[src/rtl/key_matrix16x8_scanner.sv]
// 16x8 key matrix scanner: strobes rows one-hot, samples synchronized columns, publishes a 128-bit bitmap per scan.
// Optional frame-level debounce is compiled in with `define KEYSCAN_DEBOUNCE_EN.
module key_matrix16x8_scanner #(
  parameter int SETTLE_CYCLES   = 4,
  parameter int DEBOUNCE_FRAMES = 3
) (
  input  logic         clk,
  input  logic         rst,
  input  logic         scan_en,
  input  logic [15:0]  col_sense,
  output logic [7:0]   row_drive,
  output logic [127:0] keys,
  output logic         frame_done,
  output logic         changed
);

  localparam int CW = (SETTLE_CYCLES > 1) ? $clog2(SETTLE_CYCLES) : 1;

  generate
    if (SETTLE_CYCLES < 3) begin : g_bad_settle
      $error("SETTLE_CYCLES must be at least 3");
    end
    if (DEBOUNCE_FRAMES < 2 || DEBOUNCE_FRAMES > 15) begin : g_bad_debounce
      $error("DEBOUNCE_FRAMES must be within 2..15");
    end
  endgenerate

  typedef enum logic [1:0] {IDLE, DRIVE, FRAME_END} state_t;

  state_t         state_reg;
  logic [2:0]     row_idx_reg;
  logic [CW-1:0]  settle_cnt_reg;
  logic [15:0]    sync1_reg;
  logic [15:0]    col_sync_reg;
  logic [127:0]   frame_raw;
  logic           settle_done;
  logic           frame_commit;
  logic           publish;

  assign settle_done  = (settle_cnt_reg == CW'(SETTLE_CYCLES - 1));
  assign frame_commit = (state_reg == DRIVE) && settle_done && (row_idx_reg == 3'd7);

  always_ff @(posedge clk or posedge rst) begin
    if (rst) begin
      sync1_reg    <= '0;
      col_sync_reg <= '0;
    end else begin
      sync1_reg    <= col_sense;
      col_sync_reg <= sync1_reg;
    end
  end

  // Rows 0..6 are buffered; row 7 is taken straight from the synchronizer on the
  // commit edge so the finished frame is visible together with frame_done.
  genvar gi;
  generate
    for (gi = 0; gi < 7; gi++) begin : g_row_buf
      logic [15:0] row_reg;
      always_ff @(posedge clk or posedge rst) begin
        if (rst) begin
          row_reg <= '0;
        end else if (state_reg == DRIVE && settle_done && row_idx_reg == 3'(gi)) begin
          row_reg <= col_sync_reg;
        end
      end
      assign frame_raw[127-16*gi -: 16] = row_reg;
    end
  endgenerate
  assign frame_raw[15:0] = col_sync_reg;

`ifdef KEYSCAN_DEBOUNCE_EN
  logic [127:0] prev_raw_reg;
  logic [3:0]   stable_cnt_reg;
  logic [3:0]   stable_cnt_next;

  always_comb begin
    stable_cnt_next = 4'd1;
    if (frame_raw == prev_raw_reg) begin
      stable_cnt_next = (stable_cnt_reg == 4'hF) ? 4'hF : stable_cnt_reg + 4'd1;
    end
  end

  // Equality (not >=) so a long-stable frame is published exactly once.
  assign publish = (stable_cnt_next == 4'(DEBOUNCE_FRAMES));

  always_ff @(posedge clk or posedge rst) begin
    if (rst) begin
      prev_raw_reg   <= '0;
      stable_cnt_reg <= '0;
    end else if (frame_commit) begin
      prev_raw_reg   <= frame_raw;
      stable_cnt_reg <= stable_cnt_next;
    end
  end
`else
  assign publish = 1'b1;
`endif

  always_ff @(posedge clk or posedge rst) begin
    if (rst) begin
      state_reg      <= IDLE;
      row_idx_reg    <= '0;
      settle_cnt_reg <= '0;
      row_drive      <= '0;
      keys           <= '0;
      frame_done     <= 1'b0;
      changed        <= 1'b0;
    end else begin
      frame_done <= 1'b0;
      changed    <= 1'b0;
      case (state_reg)
        IDLE: begin
          row_drive <= '0;
          if (scan_en) begin
            state_reg      <= DRIVE;
            row_idx_reg    <= '0;
            settle_cnt_reg <= '0;
            row_drive      <= 8'h01;
          end
        end
        DRIVE: begin
          if (settle_done) begin
            if (row_idx_reg != 3'd7) begin
              row_idx_reg    <= row_idx_reg + 3'd1;
              settle_cnt_reg <= '0;
              row_drive      <= 8'h01 << (row_idx_reg + 3'd1);
            end else begin
              state_reg  <= FRAME_END;
              row_drive  <= '0;
              frame_done <= 1'b1;
              if (publish) begin
                keys    <= frame_raw;
                changed <= (frame_raw != keys);
              end
            end
          end else begin
            settle_cnt_reg <= settle_cnt_reg + CW'(1);
          end
        end
        FRAME_END: begin
          row_idx_reg    <= '0;
          settle_cnt_reg <= '0;
          if (scan_en) begin
            state_reg <= DRIVE;
            row_drive <= 8'h01;
          end else begin
            state_reg <= IDLE;
            row_drive <= '0;
          end
        end
        default: begin
          state_reg <= IDLE;
          row_drive <= '0;
        end
      endcase
    end
  end

endmodule

[config.mk]
export PLATFORM = ihp-sg13g2
export DESIGN_NAME = key_matrix16x8_scanner
export DESIGN_NICKNAME = d
export VERILOG_FILES = /design/src/rtl/key_matrix16x8_scanner.sv
export SDC_FILE = /design/constraint.sdc
export NUM_CORES = 1
export LEC_CHECK = 0
export BUFFER_PORTS_ARGS = -buffer_cell sg13g2_buf_4
export CORE_MARGIN = 25
export CORE_UTILIZATION = 50
export DETAILED_ROUTE_END_ITERATION = 7
export HOLD_SLACK_MARGIN = 0.06
export PLACE_DENSITY = 0.73
export SYNTH_ARGS = -nofsm -noshare
export SYNTH_HDL_FRONTEND = slang
export SYNTH_SLANG_ARGS = --single-unit
[constraint.sdc]
create_clock -name clk -period 10.9 [get_ports clk]
set_input_delay 0 -clock clk [delete_from_list [all_inputs] [get_ports clk]]
set_output_delay 0 -clock clk [all_outputs]
set_load 0.02 [all_outputs]
; After elaboration in Yosys (flattened, before gate mapping)
; Index checks and enable logic that the tools add are counted.
[op_classes]
addsub = 2
eq_ne = 16
n_shift = 1
mux = 23
bitwise = 1
n_reduce_logical = 16
[op_table]
columns = cell, count
row1 = != test 128 bit, 1
row2 = 2-to-1 mux 8 bit, 2
row3 = one-hot mux 8 bit (2 select lines), 1
row4 = 2-to-1 mux 2 bit, 6
row5 = one-hot mux 2 bit (3 select lines), 2
row6 = equality test 3 bit (second input constant), 3
row7 = 2-to-1 mux 3 bit, 3
row8 = one-hot mux 3 bit (3 select lines), 1
row9 = AND reduction 3 bit, 3
row10 = logical AND 1 bit, 8
row11 = 2-to-1 mux 1 bit, 8
row12 = left shift 1 x 3 -> 8 bit (first input constant), 1
row13 = equality test 3 x 2 -> 1 bit (second input constant), 2
row14 = != test 2 bit (second input constant), 3
row15 = equality test 2 bit (second input constant), 2
row16 = AND reduction 4 bit, 1
row17 = adder 3 x 1 -> 3 bit (second input constant), 1
row18 = equality test 3 x 1 -> 1 bit (second input constant), 1
row19 = logical NOT 3 bit, 1
row20 = != test 3 x 2 -> 1 bit (second input constant), 1
row21 = != test 3 bit (second input constant), 1
row22 = nonzero test 3 bit, 1
row23 = adder 2 x 1 -> 2 bit (second input constant), 1
row24 = equality test 2 x 1 -> 1 bit (second input constant), 1
row25 = 4 further kinds, 4
[word_totals]
regBits = 289
input_bits = 19
output_inout_bits = 138
elab_cells = 75

; Depth between registers and ports, before layout
; Gate-level depths: netlist of run 1.
[logic_depth]
depth_word = 5
mapped_depth = 10
ltp_nobuf = 6

; Worst setup path before layout of run 1
; OpenSTA, ideal clock, no wires.
[synth_timing]
path_type = reg2reg
startpoint = register state_reg[1]
endpoint = register g_row_buf[0].row_reg[1]
setup_time_ps = 122
arrival_time_ps = 1014
required_ps = 10778
slack_ps = 9763
stages_incl_launch_ff = 9
path_buffers = 3
synth_period_minus_slack_ps = 1137
path_cell_list = dfrbpq_1 buf_8 nand2b_2 nor2_2 nand2_2 nor3_2 buf_8 buf_16 mux2_1
[synth_via]
elab_chain_cells = 3
[synth_rtl]
columns = element, line
row1 = start: declaration, 30  ; state_t state_reg;
row2 = start signal: assignment, 101  ; state_reg <= IDLE;
row3 = start signal: assignment, 115  ; state_reg <= DRIVE;
row4 = start signal: assignment, 128  ; state_reg <= FRAME_END;
row5 = equality test 2 x 1 -> 1 bit, 62  ; end else if (state_reg == DRIVE && settle_done && row_idx_reg == 3'(gi)) begin
row6 = logical AND 1 bit (2 in series), 62
row7 = end signal: assignment, 63  ; row_reg <= col_sync_reg;
row8 = end: declaration, 58  ; logic [15:0] row_reg;
; Every way passes these cells.
; A chain may end at the register's enable or synchronous reset.

; Final worst setup path of run 1
[layout_timing]
startpoint = register row_idx_reg[1]
endpoint = register keys[125]
[layout_via]
elab_chain_cells = 3
[layout_rtl]
columns = element, line
row1 = start: declaration, 31  ; logic [2:0] row_idx_reg;
row2 = start signal: assignment, 124  ; row_idx_reg <= row_idx_reg + 3'd1;
row3 = != test 3 bit, 123  ; if (row_idx_reg != 3'd7) begin
row4 = NOT 1 bit (no source line), -
row5 = AND reduction 3 bit (no source line), -
row6 = end signal: assignment, 132  ; keys <= frame_raw;
row7 = end: declaration, 12  ; output logic [127:0] keys,
; Every way passes these cells.

==> metrics.md, run 1 <==
| Metric | Value |
|---|---|
| Run status | completed |
| Final setup viols | 0 |
| Yosys warns | 1 |
| Hold Vio Cnt, Final | 0 |
| Initial antenna violation count | 0 |
| Drt first pass iters | 4 |
| Worst clock skew | 0.0148 ns |
| Critical Path Start | row_idx_reg[1] |
| Cell count after synthesis | 828 |
| Most used flip-flop cell after synthesis | dfrbpq_1 |
| Max_cap viols | 0 |
| Synth top area share | 62.4% |
| Final nets | 1114 |
| Die width | 263 µm |
| Leading cell type in the layout, fill and taps excluded | dfrbpq_1 |
| Die height | 263 µm |
| # Post-CTS Setup Buffers | 0 |
| Mapped Avg Cell Area | 27.4 µm² |
| Post-synthesis sequential area ratio | 62.4% |
| Vias per inst | 6.40 |
| Clock Path Buffers | 3 |
| IO Count | 157 |
| Synth cell types | 30 |
| WP data arrival | 2.29 ns |
| Max reg flops | 128 |
| Sum Neg Setup Slack | 0 ns |
| Grt ovf | 0 |
| CP required | 11.09 ns |
| Final worst-path cycle share | 19.3% |
| Clock Power Share | 23.3% |
| Seq pwr share | 55.3% |
| Core ar. | 0.0441 mm² |
| Period minus WS final | 2.10 ns |
| Worst hold margin | 0.131 ns |
| Num CTS Buffers | 46 |
| Crit path max fanout | 8 |
| First-pass GRT wire length | 63300 µm |
| Sw power | 0.000889 W |
| WL per Instance | 39.6 µm |
| Unrepaired setup endpoints after global routing | no |
| Metal2 Wirelength | 22500 µm |
| Max-fanout violation count | 0 |
| Internal Dissipation | 0.00303 W |
| Fmax | 476 MHz |
| Vias in the first global route | 7846 |
| Total die area | 0.0692 mm² |
| WL final | 43500 µm |
| Worst setup SP type | register |
| Post-route antenna net violation count | 0 |
| Crit path kind | register to register |
| Commonest non-fill, non-tap cells in the layout | dfrbpq_1, mux2_1, buf_4, buf_1 |
| Port Buffers | 156 |
| R2r startpoint | row_idx_reg[1] |
| Hold Path Class | input port to async pin |
| Actual transition at the worst max-transition pin | 0.412 ns |
| Slew margin rel. | 83.6% |
| Syn nets | 847 |
| Pwr dens | 146 mW/mm² |
| CTS H-Tree Depth | 3 |
| Largest net degree at the start of global routing | 9 |
| Clock sink count | 289 |
| # diodes | 0 |
| DR WL Metal3 | 20500 µm |
| Dominant cell type by area after synthesis | dfrbpq_1 |
| Vias | 7030 |
| CTS tree | done |
| Clock transition at the registers of the reported paths | 0.03 ns |
| All-Layer GR Usage | 8.24% |
| Top layer in use | Metal4 |
| DRC viols | 0 |
| DR WL Metal4 | 517 µm |
| Comb pwr share | 21.4% |
| Num rows | 55 |
| Post-DP HPWL | 33500 µm |
| Main area contributors after synthesis | dfrbpq_1, mux2_1, xnor2_1, xor2_1, buf_16 |
| Worst skew pair latency | 0.31 ns |
| Sw Share | 22.7% |
| Netlist Area Pre-Place | 0.0227 mm² |
| Initial Utilization | 51.4% |
| Worst vdd ir | 1.25 mV |
| P_leak | 1320 nW |
| Max-slew violation count | 0 |
| RD Place Congestion | 0.522 |
| DRT iter0 DRCs | 316 |
| Synthesized flop and latch total | 289 |
| Area grow syn2layout | 18.1% |
| Final core occ | 60.8% |
| Root Buffer | buf_8 |
| Share of layout cells above drive strength 1 | 19.9% |
| N_taps | 0 |
| Critical Path End Type | register |
-- worst paths after layout --
check	slack (ns)	endpoint	cells past startpoint
min in group clk	0.16	sync1_reg[10]	2
worst max-delay path	8.80	keys[125]	9
worst min register to register	0.19	col_sync_reg[15]	0
max in group asynchronous	9.50	keys[32]	8
worst max register to register	8.80	keys[125]	9
worst min-delay path	0.13	row_drive[4]	3
-- power groups by stage --
stage | combinational, W | clock, W | sequential, W
after floorplan | 0.000509 | 0 | 0.00221
after global placement | 0.000836 | 0 | 0.00218
after detailed placement | 0.000846 | 0 | 0.00218
after CTS | 0.000855 | 0.000915 | 0.00217
after global routing | 0.000912 | 0.000950 | 0.00221
final | 0.000840 | 0.000912 | 0.00217
-- cells by family (layout without fill, tap and decap cells) --
group	after synthesis	after routing	synth area share [%]
compound gates	30	30	1.39
xor+xnor	120	120	7.68
buf+inv	69	339	5.86
flops	289	289	62.4
mux	236	236	18.9
simple gates	84	84	3.81
-- cells in the mapped netlist, types with 3 or more instances --
| library cell | instances |
|---|---|
| buf_16 | 14 |
| buf_8 | 18 |
| nor3_1 | 3 |
| xor2_1 | 60 |
| inv_1 | 16 |
| nor2_1 | 4 |
| a21oi_1 | 6 |
| o21ai_1 | 10 |
| nand2b_1 | 7 |
| nand4_1 | 23 |
| dfrbpq_1 | 289 |
| nor2_2 | 6 |
| mux2_1 | 236 |
| nand2_1 | 8 |
| buf_1 | 12 |
| a22oi_1 | 5 |
| a21o_1 | 8 |
| nor2b_1 | 3 |
| xnor2_1 | 60 |
| nor4_1 | 20 |
| buf_2 | 7 |
-- final cells by class --
class	instances	area, µm²
timing repair buffer	271	3250
multi-input combinational	470	7200
inverter	17	105
sequential	289	14200
clock inverter	1	5.44
clock buffer	50	2070
fill	2036	17300
-- per-stage QoR --
| step | setup slack (ns) | total power (W) | instance area, µm² | cells |
|---|---|---|---|---|
| floorplan | 5.82 | 0.00272 | 22700 | 828 |
| global placement | 8.84 | 0.00301 | 24400 | 1030 |
| detailed placement | 8.81 | 0.00303 | 24400 | 1030 |
| CTS | 8.79 | 0.00394 | 26800 | 1098 |
| global route | 8.65 | 0.00407 | 26800 | 1098 |
| finish | 8.80 | 0.00392 | 26800 | 1098 |
-- per-layer routing --
layer,GRT usage (%),vias to the layer above
Metal1,-,3655
Metal5,0,-
Metal3,14.1,48
Metal2,19.2,3327
Metal4,0.144,0
-- timing repair --
item,in CTS,in global routing
hold endpoints to repair,23,0
hold buffers,17,0
resized for setup,0,0
-- worst max-delay path, cell delays in order, from the launching register on --
cell	delay [ns]
dfrbpq_1	0.27
nand4_1	0.23
nor2_2	0.10
nand2b_2	0.18
inv_8	0.06
buf_1	0.20
buf_1	0.23
buf_1	0.23
buf_1	0.25
mux2_1	0.21
(Power assumes the default switching activity.)
==> inputs of run 2 (changes only) <==
- PLACE_DENSITY: 0.73 -> 0.75
- clock period: 10.9 -> 1.9 ns (I/O delays scaled with it)
==> metrics.md, run 2 (synthesized netlist as in run 1, its figures left out) <==
| Metric | Value |
|---|---|
| # diodes | 0 |
| Unrepaired setup endpoints after global routing | no |
| Seq pwr share | 55.1% |
| Fmax | 626 MHz |
| Hold Vio Cnt, Final | 0 |
| P_leak | 1310 nW |
| Fillers | 2025 |
| Pwr dens | 838 mW/mm² |
| Worst setup SP type | register |
| DRC viols | 0 |
| Area of the multi-input gates | 0.00720 mm² |
| Post-DP HPWL | 33900 µm |
| Die width | 263 µm |
| Clock transition at the registers of the reported paths | 0.03 ns |
| Port Buffers | 156 |
| Worst skew pair latency | 0.31 ns |
| Commonest non-fill, non-tap cells in the layout | dfrbpq_1, mux2_1, buf_4, buf_1 |
| Final nets | 1122 |
| Sw Share | 22.8% |
| DRT iter0 DRCs | 299 |
| Num rows | 55 |
| Vias in the first global route | 7922 |
| Total die area | 0.0692 mm² |
| Max-slew violation count | 0 |
| Root Buffer | buf_8 |
| # Post-CTS Setup Buffers | 0 |
| Crit path kind | register to register |
| Die height | 263 µm |
| Worst hold margin | 0.0978 ns |
| Area grow syn2layout | 18.5% |
| Vias per inst | 6.45 |
| DR WL Metal4 | 657 µm |
| Period minus WS final | 1.60 ns |
| Share of layout cells above drive strength 1 | 21.2% |
| Actual transition at the worst max-transition pin | 0.467 ns |
| All-Layer GR Usage | 8.42% |
| Initial antenna violation count | 0 |
| Sequential cell area | 0.0142 mm² |
| Post-route antenna net violation count | 0 |
| CTS tree | done |
| WL final | 44500 µm |
| Clock sink count | 289 |
| Final core occ | 61.0% |
| Worst clock skew | 0.00865 ns |
| Slew margin rel. | 81.4% |
| Total Power | 0.0226 W |
| Crit path max fanout | 8 |
| Sum Neg Setup Slack | 0 ns |
| WP data arrival | 1.78 ns |
| WL per Instance | 40.2 µm |
| R2R cell count | 7 |
| Clock Power Share | 23.2% |
| Critical Path End Type | register |
| Comb pwr share | 21.7% |
| CTS H-Tree Depth | 3 |
| Run status | completed |
| Core ar. | 0.0441 mm² |
| Num CTS Buffers | 46 |
| Max_cap viols | 0 |
| Final setup viols | 0 |
| Grt ovf | 0 |
| Post-CTS sizing | 0 |
| Max reg flops | 128 |
| IO Count | 157 |
| Max-fanout violation count | 0 |
| CP required | 2.09 ns |
| N_taps | 0 |
| Worst vdd ir | 6.83 mV |
| Leading cell type in the layout, fill and taps excluded | dfrbpq_1 |
| Final worst-path cycle share | 84.1% |
| RD Place Congestion | 0.527 |
| Clock Path Buffers | 3 |
| Sw power | 0.00515 W |
| Vias | 7137 |
| Internal Dissipation | 0.0174 W |
| Hold Path Class | input port to async pin |
| Largest net degree at the start of global routing | 9 |
| First-pass GRT wire length | 64900 µm |
| Initial Utilization | 51.4% |
| DR WL Metal3 | 20800 µm |
| Metal2 Wirelength | 23000 µm |
| Drt first pass iters | 4 |
[run 2: layout make-up]
| class | count | area share (%) |
|---|---|---|
| clock buffers | 50 | 7.70 |
| repair buffers | 279 | 12.5 |
| clock inverters | 1 | 0.0202 |
| inverters | 17 | 0.411 |
| flip-flops and latches | 289 | 52.6 |
| multi-input cells | 470 | 26.8 |
[run 2: stage by stage]
stage | instance area [µm²] | worst slack, ns | cells
2_1_floorplan | 22700 | 0.430 | 828
3_3_place_gp | 24500 | 0.337 | 1038
3_5_place_dp | 24500 | 0.314 | 1038
4_1_cts | 26900 | 0.312 | 1106
5_1_grt | 26900 | 0.173 | 1106
6_report | 26900 | 0.303 | 1106
[run 2: timing repair]
item,CTS,global route
setup endpoints to repair,0,0
endpoints found under the hold margin,23,0
hold buffers,17,0
[run 2: worst max-delay path, cell delays in order (launching register included)]
cell and delay (ns):
dfrbpq_1 0.26, nand4_1 0.22, nor2_2 0.11, nand2b_2 0.20, inv_8 0.08, buf_2 0.15
buf_1 0.24, mux2_1 0.21
[run 2: final timing paths]
check,from,to,slack [ns]
setup / recovery,row_idx_reg[1],keys[47],0.30
hold / removal,rst,keys[68],0.1
setup reg to reg,row_idx_reg[1],keys[47],0.30
hold reg to reg,sync1_reg[14],col_sync_reg[14],0.19
max in group asynchronous,rst,keys[59],1.24
min in group clk,col_sense[7],sync1_reg[7],0.16
[run 2: per-layer routing]
metal,global-route usage [%],share of wire [%]
Metal5,0,0
Metal4,0.0187,1.5
Metal3,14.2,47
Metal2,20.0,52
[run 2: power by group through the flow]
stage          Sequential, W  Combinational [W]  Clock [W]
5_1_grt               0.0126            0.00528    0.00545
6_report              0.0124            0.00489    0.00523
3_3_place_gp          0.0124            0.00486          0
2_1_floorplan         0.0126            0.00292          0
3_5_place_dp          0.0125            0.00490          0
4_1_cts               0.0124            0.00496    0.00525
==> inputs of run 3 (changes only) <==
- PLACE_DENSITY: 0.75 -> 0.73
- clock period: 1.9 -> 1.5 ns (I/O delays scaled with it)
==> metrics.md, run 3 (synthesized netlist as in run 1, its figures left out) <==
| Metric | Value |
|---|---|
| Run status | completed |
| Worst skew pair latency | 0.31 ns |
| Vias per inst | 6.34 |
| Largest net degree at the start of global routing | 9 |
| Num rows | 55 |
| Crit path max-delay family | simple AND/OR/NAND/NOR gates |
| CTS tree | done |
| Final nets | 1145 |
| Worst setup SP type | register |
| Final setup viols | 0 |
| RD Place Congestion | 0.530 |
| Hold Vio Cnt, Final | 0 |
| Commonest non-fill, non-tap cells in the layout | dfrbpq_1, mux2_1, buf_4, buf_1 |
| Clock sink count | 289 |
| Sw Share | 22.7% |
| Root Buffer | buf_8 |
| Actual transition at the worst max-transition pin | 0.346 ns |
| Crit path kind | register to register |
| Final core occ | 61.7% |
| Seq pwr share | 54.9% |
| Max-slew violation count | 0 |
| Post-route antenna net violation count | 0 |
| DRT iter0 DRCs | 386 |
| Leading cell type in the layout, fill and taps excluded | dfrbpq_1 |
| R2R cell count | 6 |
| Share of layout cells above drive strength 1 | 22.8% |
| First-pass GRT wire length | 64600 µm |
| DR WL Metal3 | 20700 µm |
| Area of the multi-input gates | 0.00720 mm² |
| WP depth | 6 |
| # diodes | 0 |
| WL final | 44200 µm |
| Grt ovf | 0 |
| Max reg flops | 128 |
| Crit path max fanout | 6 |
| WL per Instance | 39.2 µm |
| Clock Power Share | 23.0% |
| Highest cell delay on the worst timing path | 0.24 ns |
| Worst vdd ir | 18.9 mV |
| Hold Path Class | input port to register |
| IO Count | 157 |
| Sw power | 0.00651 W |
| Total die area | 0.0692 mm² |
| Critical Path End Type | register |
| Final worst-path cycle share | 94.5% |
| Slew margin rel. | 86.2% |
| Post-DP HPWL | 34100 µm |
| Sum Neg Setup Slack | 0 ns |
| Fmax | 706 MHz |
| Internal Dissipation | 0.0221 W |
| Total Power | 0.0286 W |
| Worst hold margin | 0.159 ns |
| Worst path cell trace | nand2b_2 -> nor2_2 -> nand2_2 -> nor3_2 -> buf_1 -> mux2_1 |
| Pwr dens | 1050 mW/mm² |
| Max-fanout violation count | 0 |
| Top layer in use | Metal5 |
| Slowest CP cell | buf_1 |
| Die width | 263 µm |
| Unrepaired setup endpoints after global routing | no |
| Hold path cells | 2 |
| N_taps | 0 |
| All-Layer GR Usage | 8.43% |
| CTS H-Tree Depth | 3 |
| Comb pwr share | 22.0% |
| Vias in the first global route | 7909 |
| P_leak | 1300 nW |
| Clock Path Buffers | 3 |
| Initial Utilization | 51.4% |
| Area grow syn2layout | 19.9% |
| Metal2 Wirelength | 23100 µm |
| Period minus WS final | 1.42 ns |
| Worst clock skew | 0.00835 ns |
| WP data arrival | 1.60 ns |
| Drt first pass iters | 4 |
| Core ar. | 0.0441 mm² |
| CP Buf/Inv Count | 1 |
| Port Buffers | 156 |
| CP required | 1.68 ns |
| Die height | 263 µm |
| Max_cap viols | 0 |
| Post-CTS sizing | 0 |
| DRC viols | 0 |
| Sequential cell area | 0.0142 mm² |
| DR WL Metal4 | 431 µm |
| Clock transition at the registers of the reported paths | 0.02 ns |
| Vias | 7156 |
| Num CTS Buffers | 46 |
| Fillers | 2030 |
| Initial antenna violation count | 0 |
[run 3: path summary, 6_finish.rpt]
kind	start	endpoint	slack (ns)
min reg2reg	sync1_reg[12]	col_sync_reg[12]	0.19
max reg2reg	state_reg[1]	g_row_buf[0].row_reg[1]	0.08
min in group asynchronous	rst	g_row_buf[1].row_reg[0]	0.33
min	col_sense[6]	sync1_reg[6]	0.16
max	state_reg[1]	g_row_buf[0].row_reg[1]	0.08
max in group asynchronous	rst	g_row_buf[3].row_reg[10]	0.57
[run 3: layout make-up]
| type | count | area share (%) |
|---|---|---|
| Clock buffer | 50 | 7.62 |
| Multi-Input combinational cell | 470 | 26.5 |
| Clock inverter | 1 | 0.0200 |
| Sequential cell | 289 | 52.1 |
| Timing Repair Buffer | 302 | 13.4 |
| Inverter | 17 | 0.407 |
[run 3: routing by layer]
metal / GRT usage, % / vias to the layer above
Metal1: - / 3714
Metal2: 20.0 / 3377
Metal3: 14.1 / 63
Metal4: 0.150 / 2
Metal5: 0 / -
[run 3: through the flow]
| step | worst slack (ns) | cell area, µm² | cells |
|---|---|---|---|
| 2_1_floorplan | 0.0295 | 22700 | 828 |
| 3_3_place_gp | 0.136 | 24800 | 1058 |
| 3_5_place_dp | 0.0884 | 24800 | 1058 |
| 4_1_cts | 0.0729 | 27200 | 1127 |
| 5_1_grt | 0.00695 | 27200 | 1129 |
| 6_report | 0.0829 | 27200 | 1129 |
[run 3: repair_timing]
action	CTS	global route
setup buffers	0	2
hold buffers	18	0
setup endpoints to repair	0	12
hold endpoints to repair	25	0
[run 3: power by group through the flow]
| stage | Combinational [W] | Sequential (W) | Clock (W) |
|---|---|---|---|
| 4_1_cts | 0.00641 | 0.0158 | 0.00665 |
| 2_1_floorplan | 0.00370 | 0.0159 | 0 |
| 3_5_place_dp | 0.00634 | 0.0158 | 0 |
| 3_3_place_gp | 0.00628 | 0.0157 | 0 |
| 5_1_grt | 0.00683 | 0.0160 | 0.00692 |
| 6_report | 0.00631 | 0.0157 | 0.00660 |
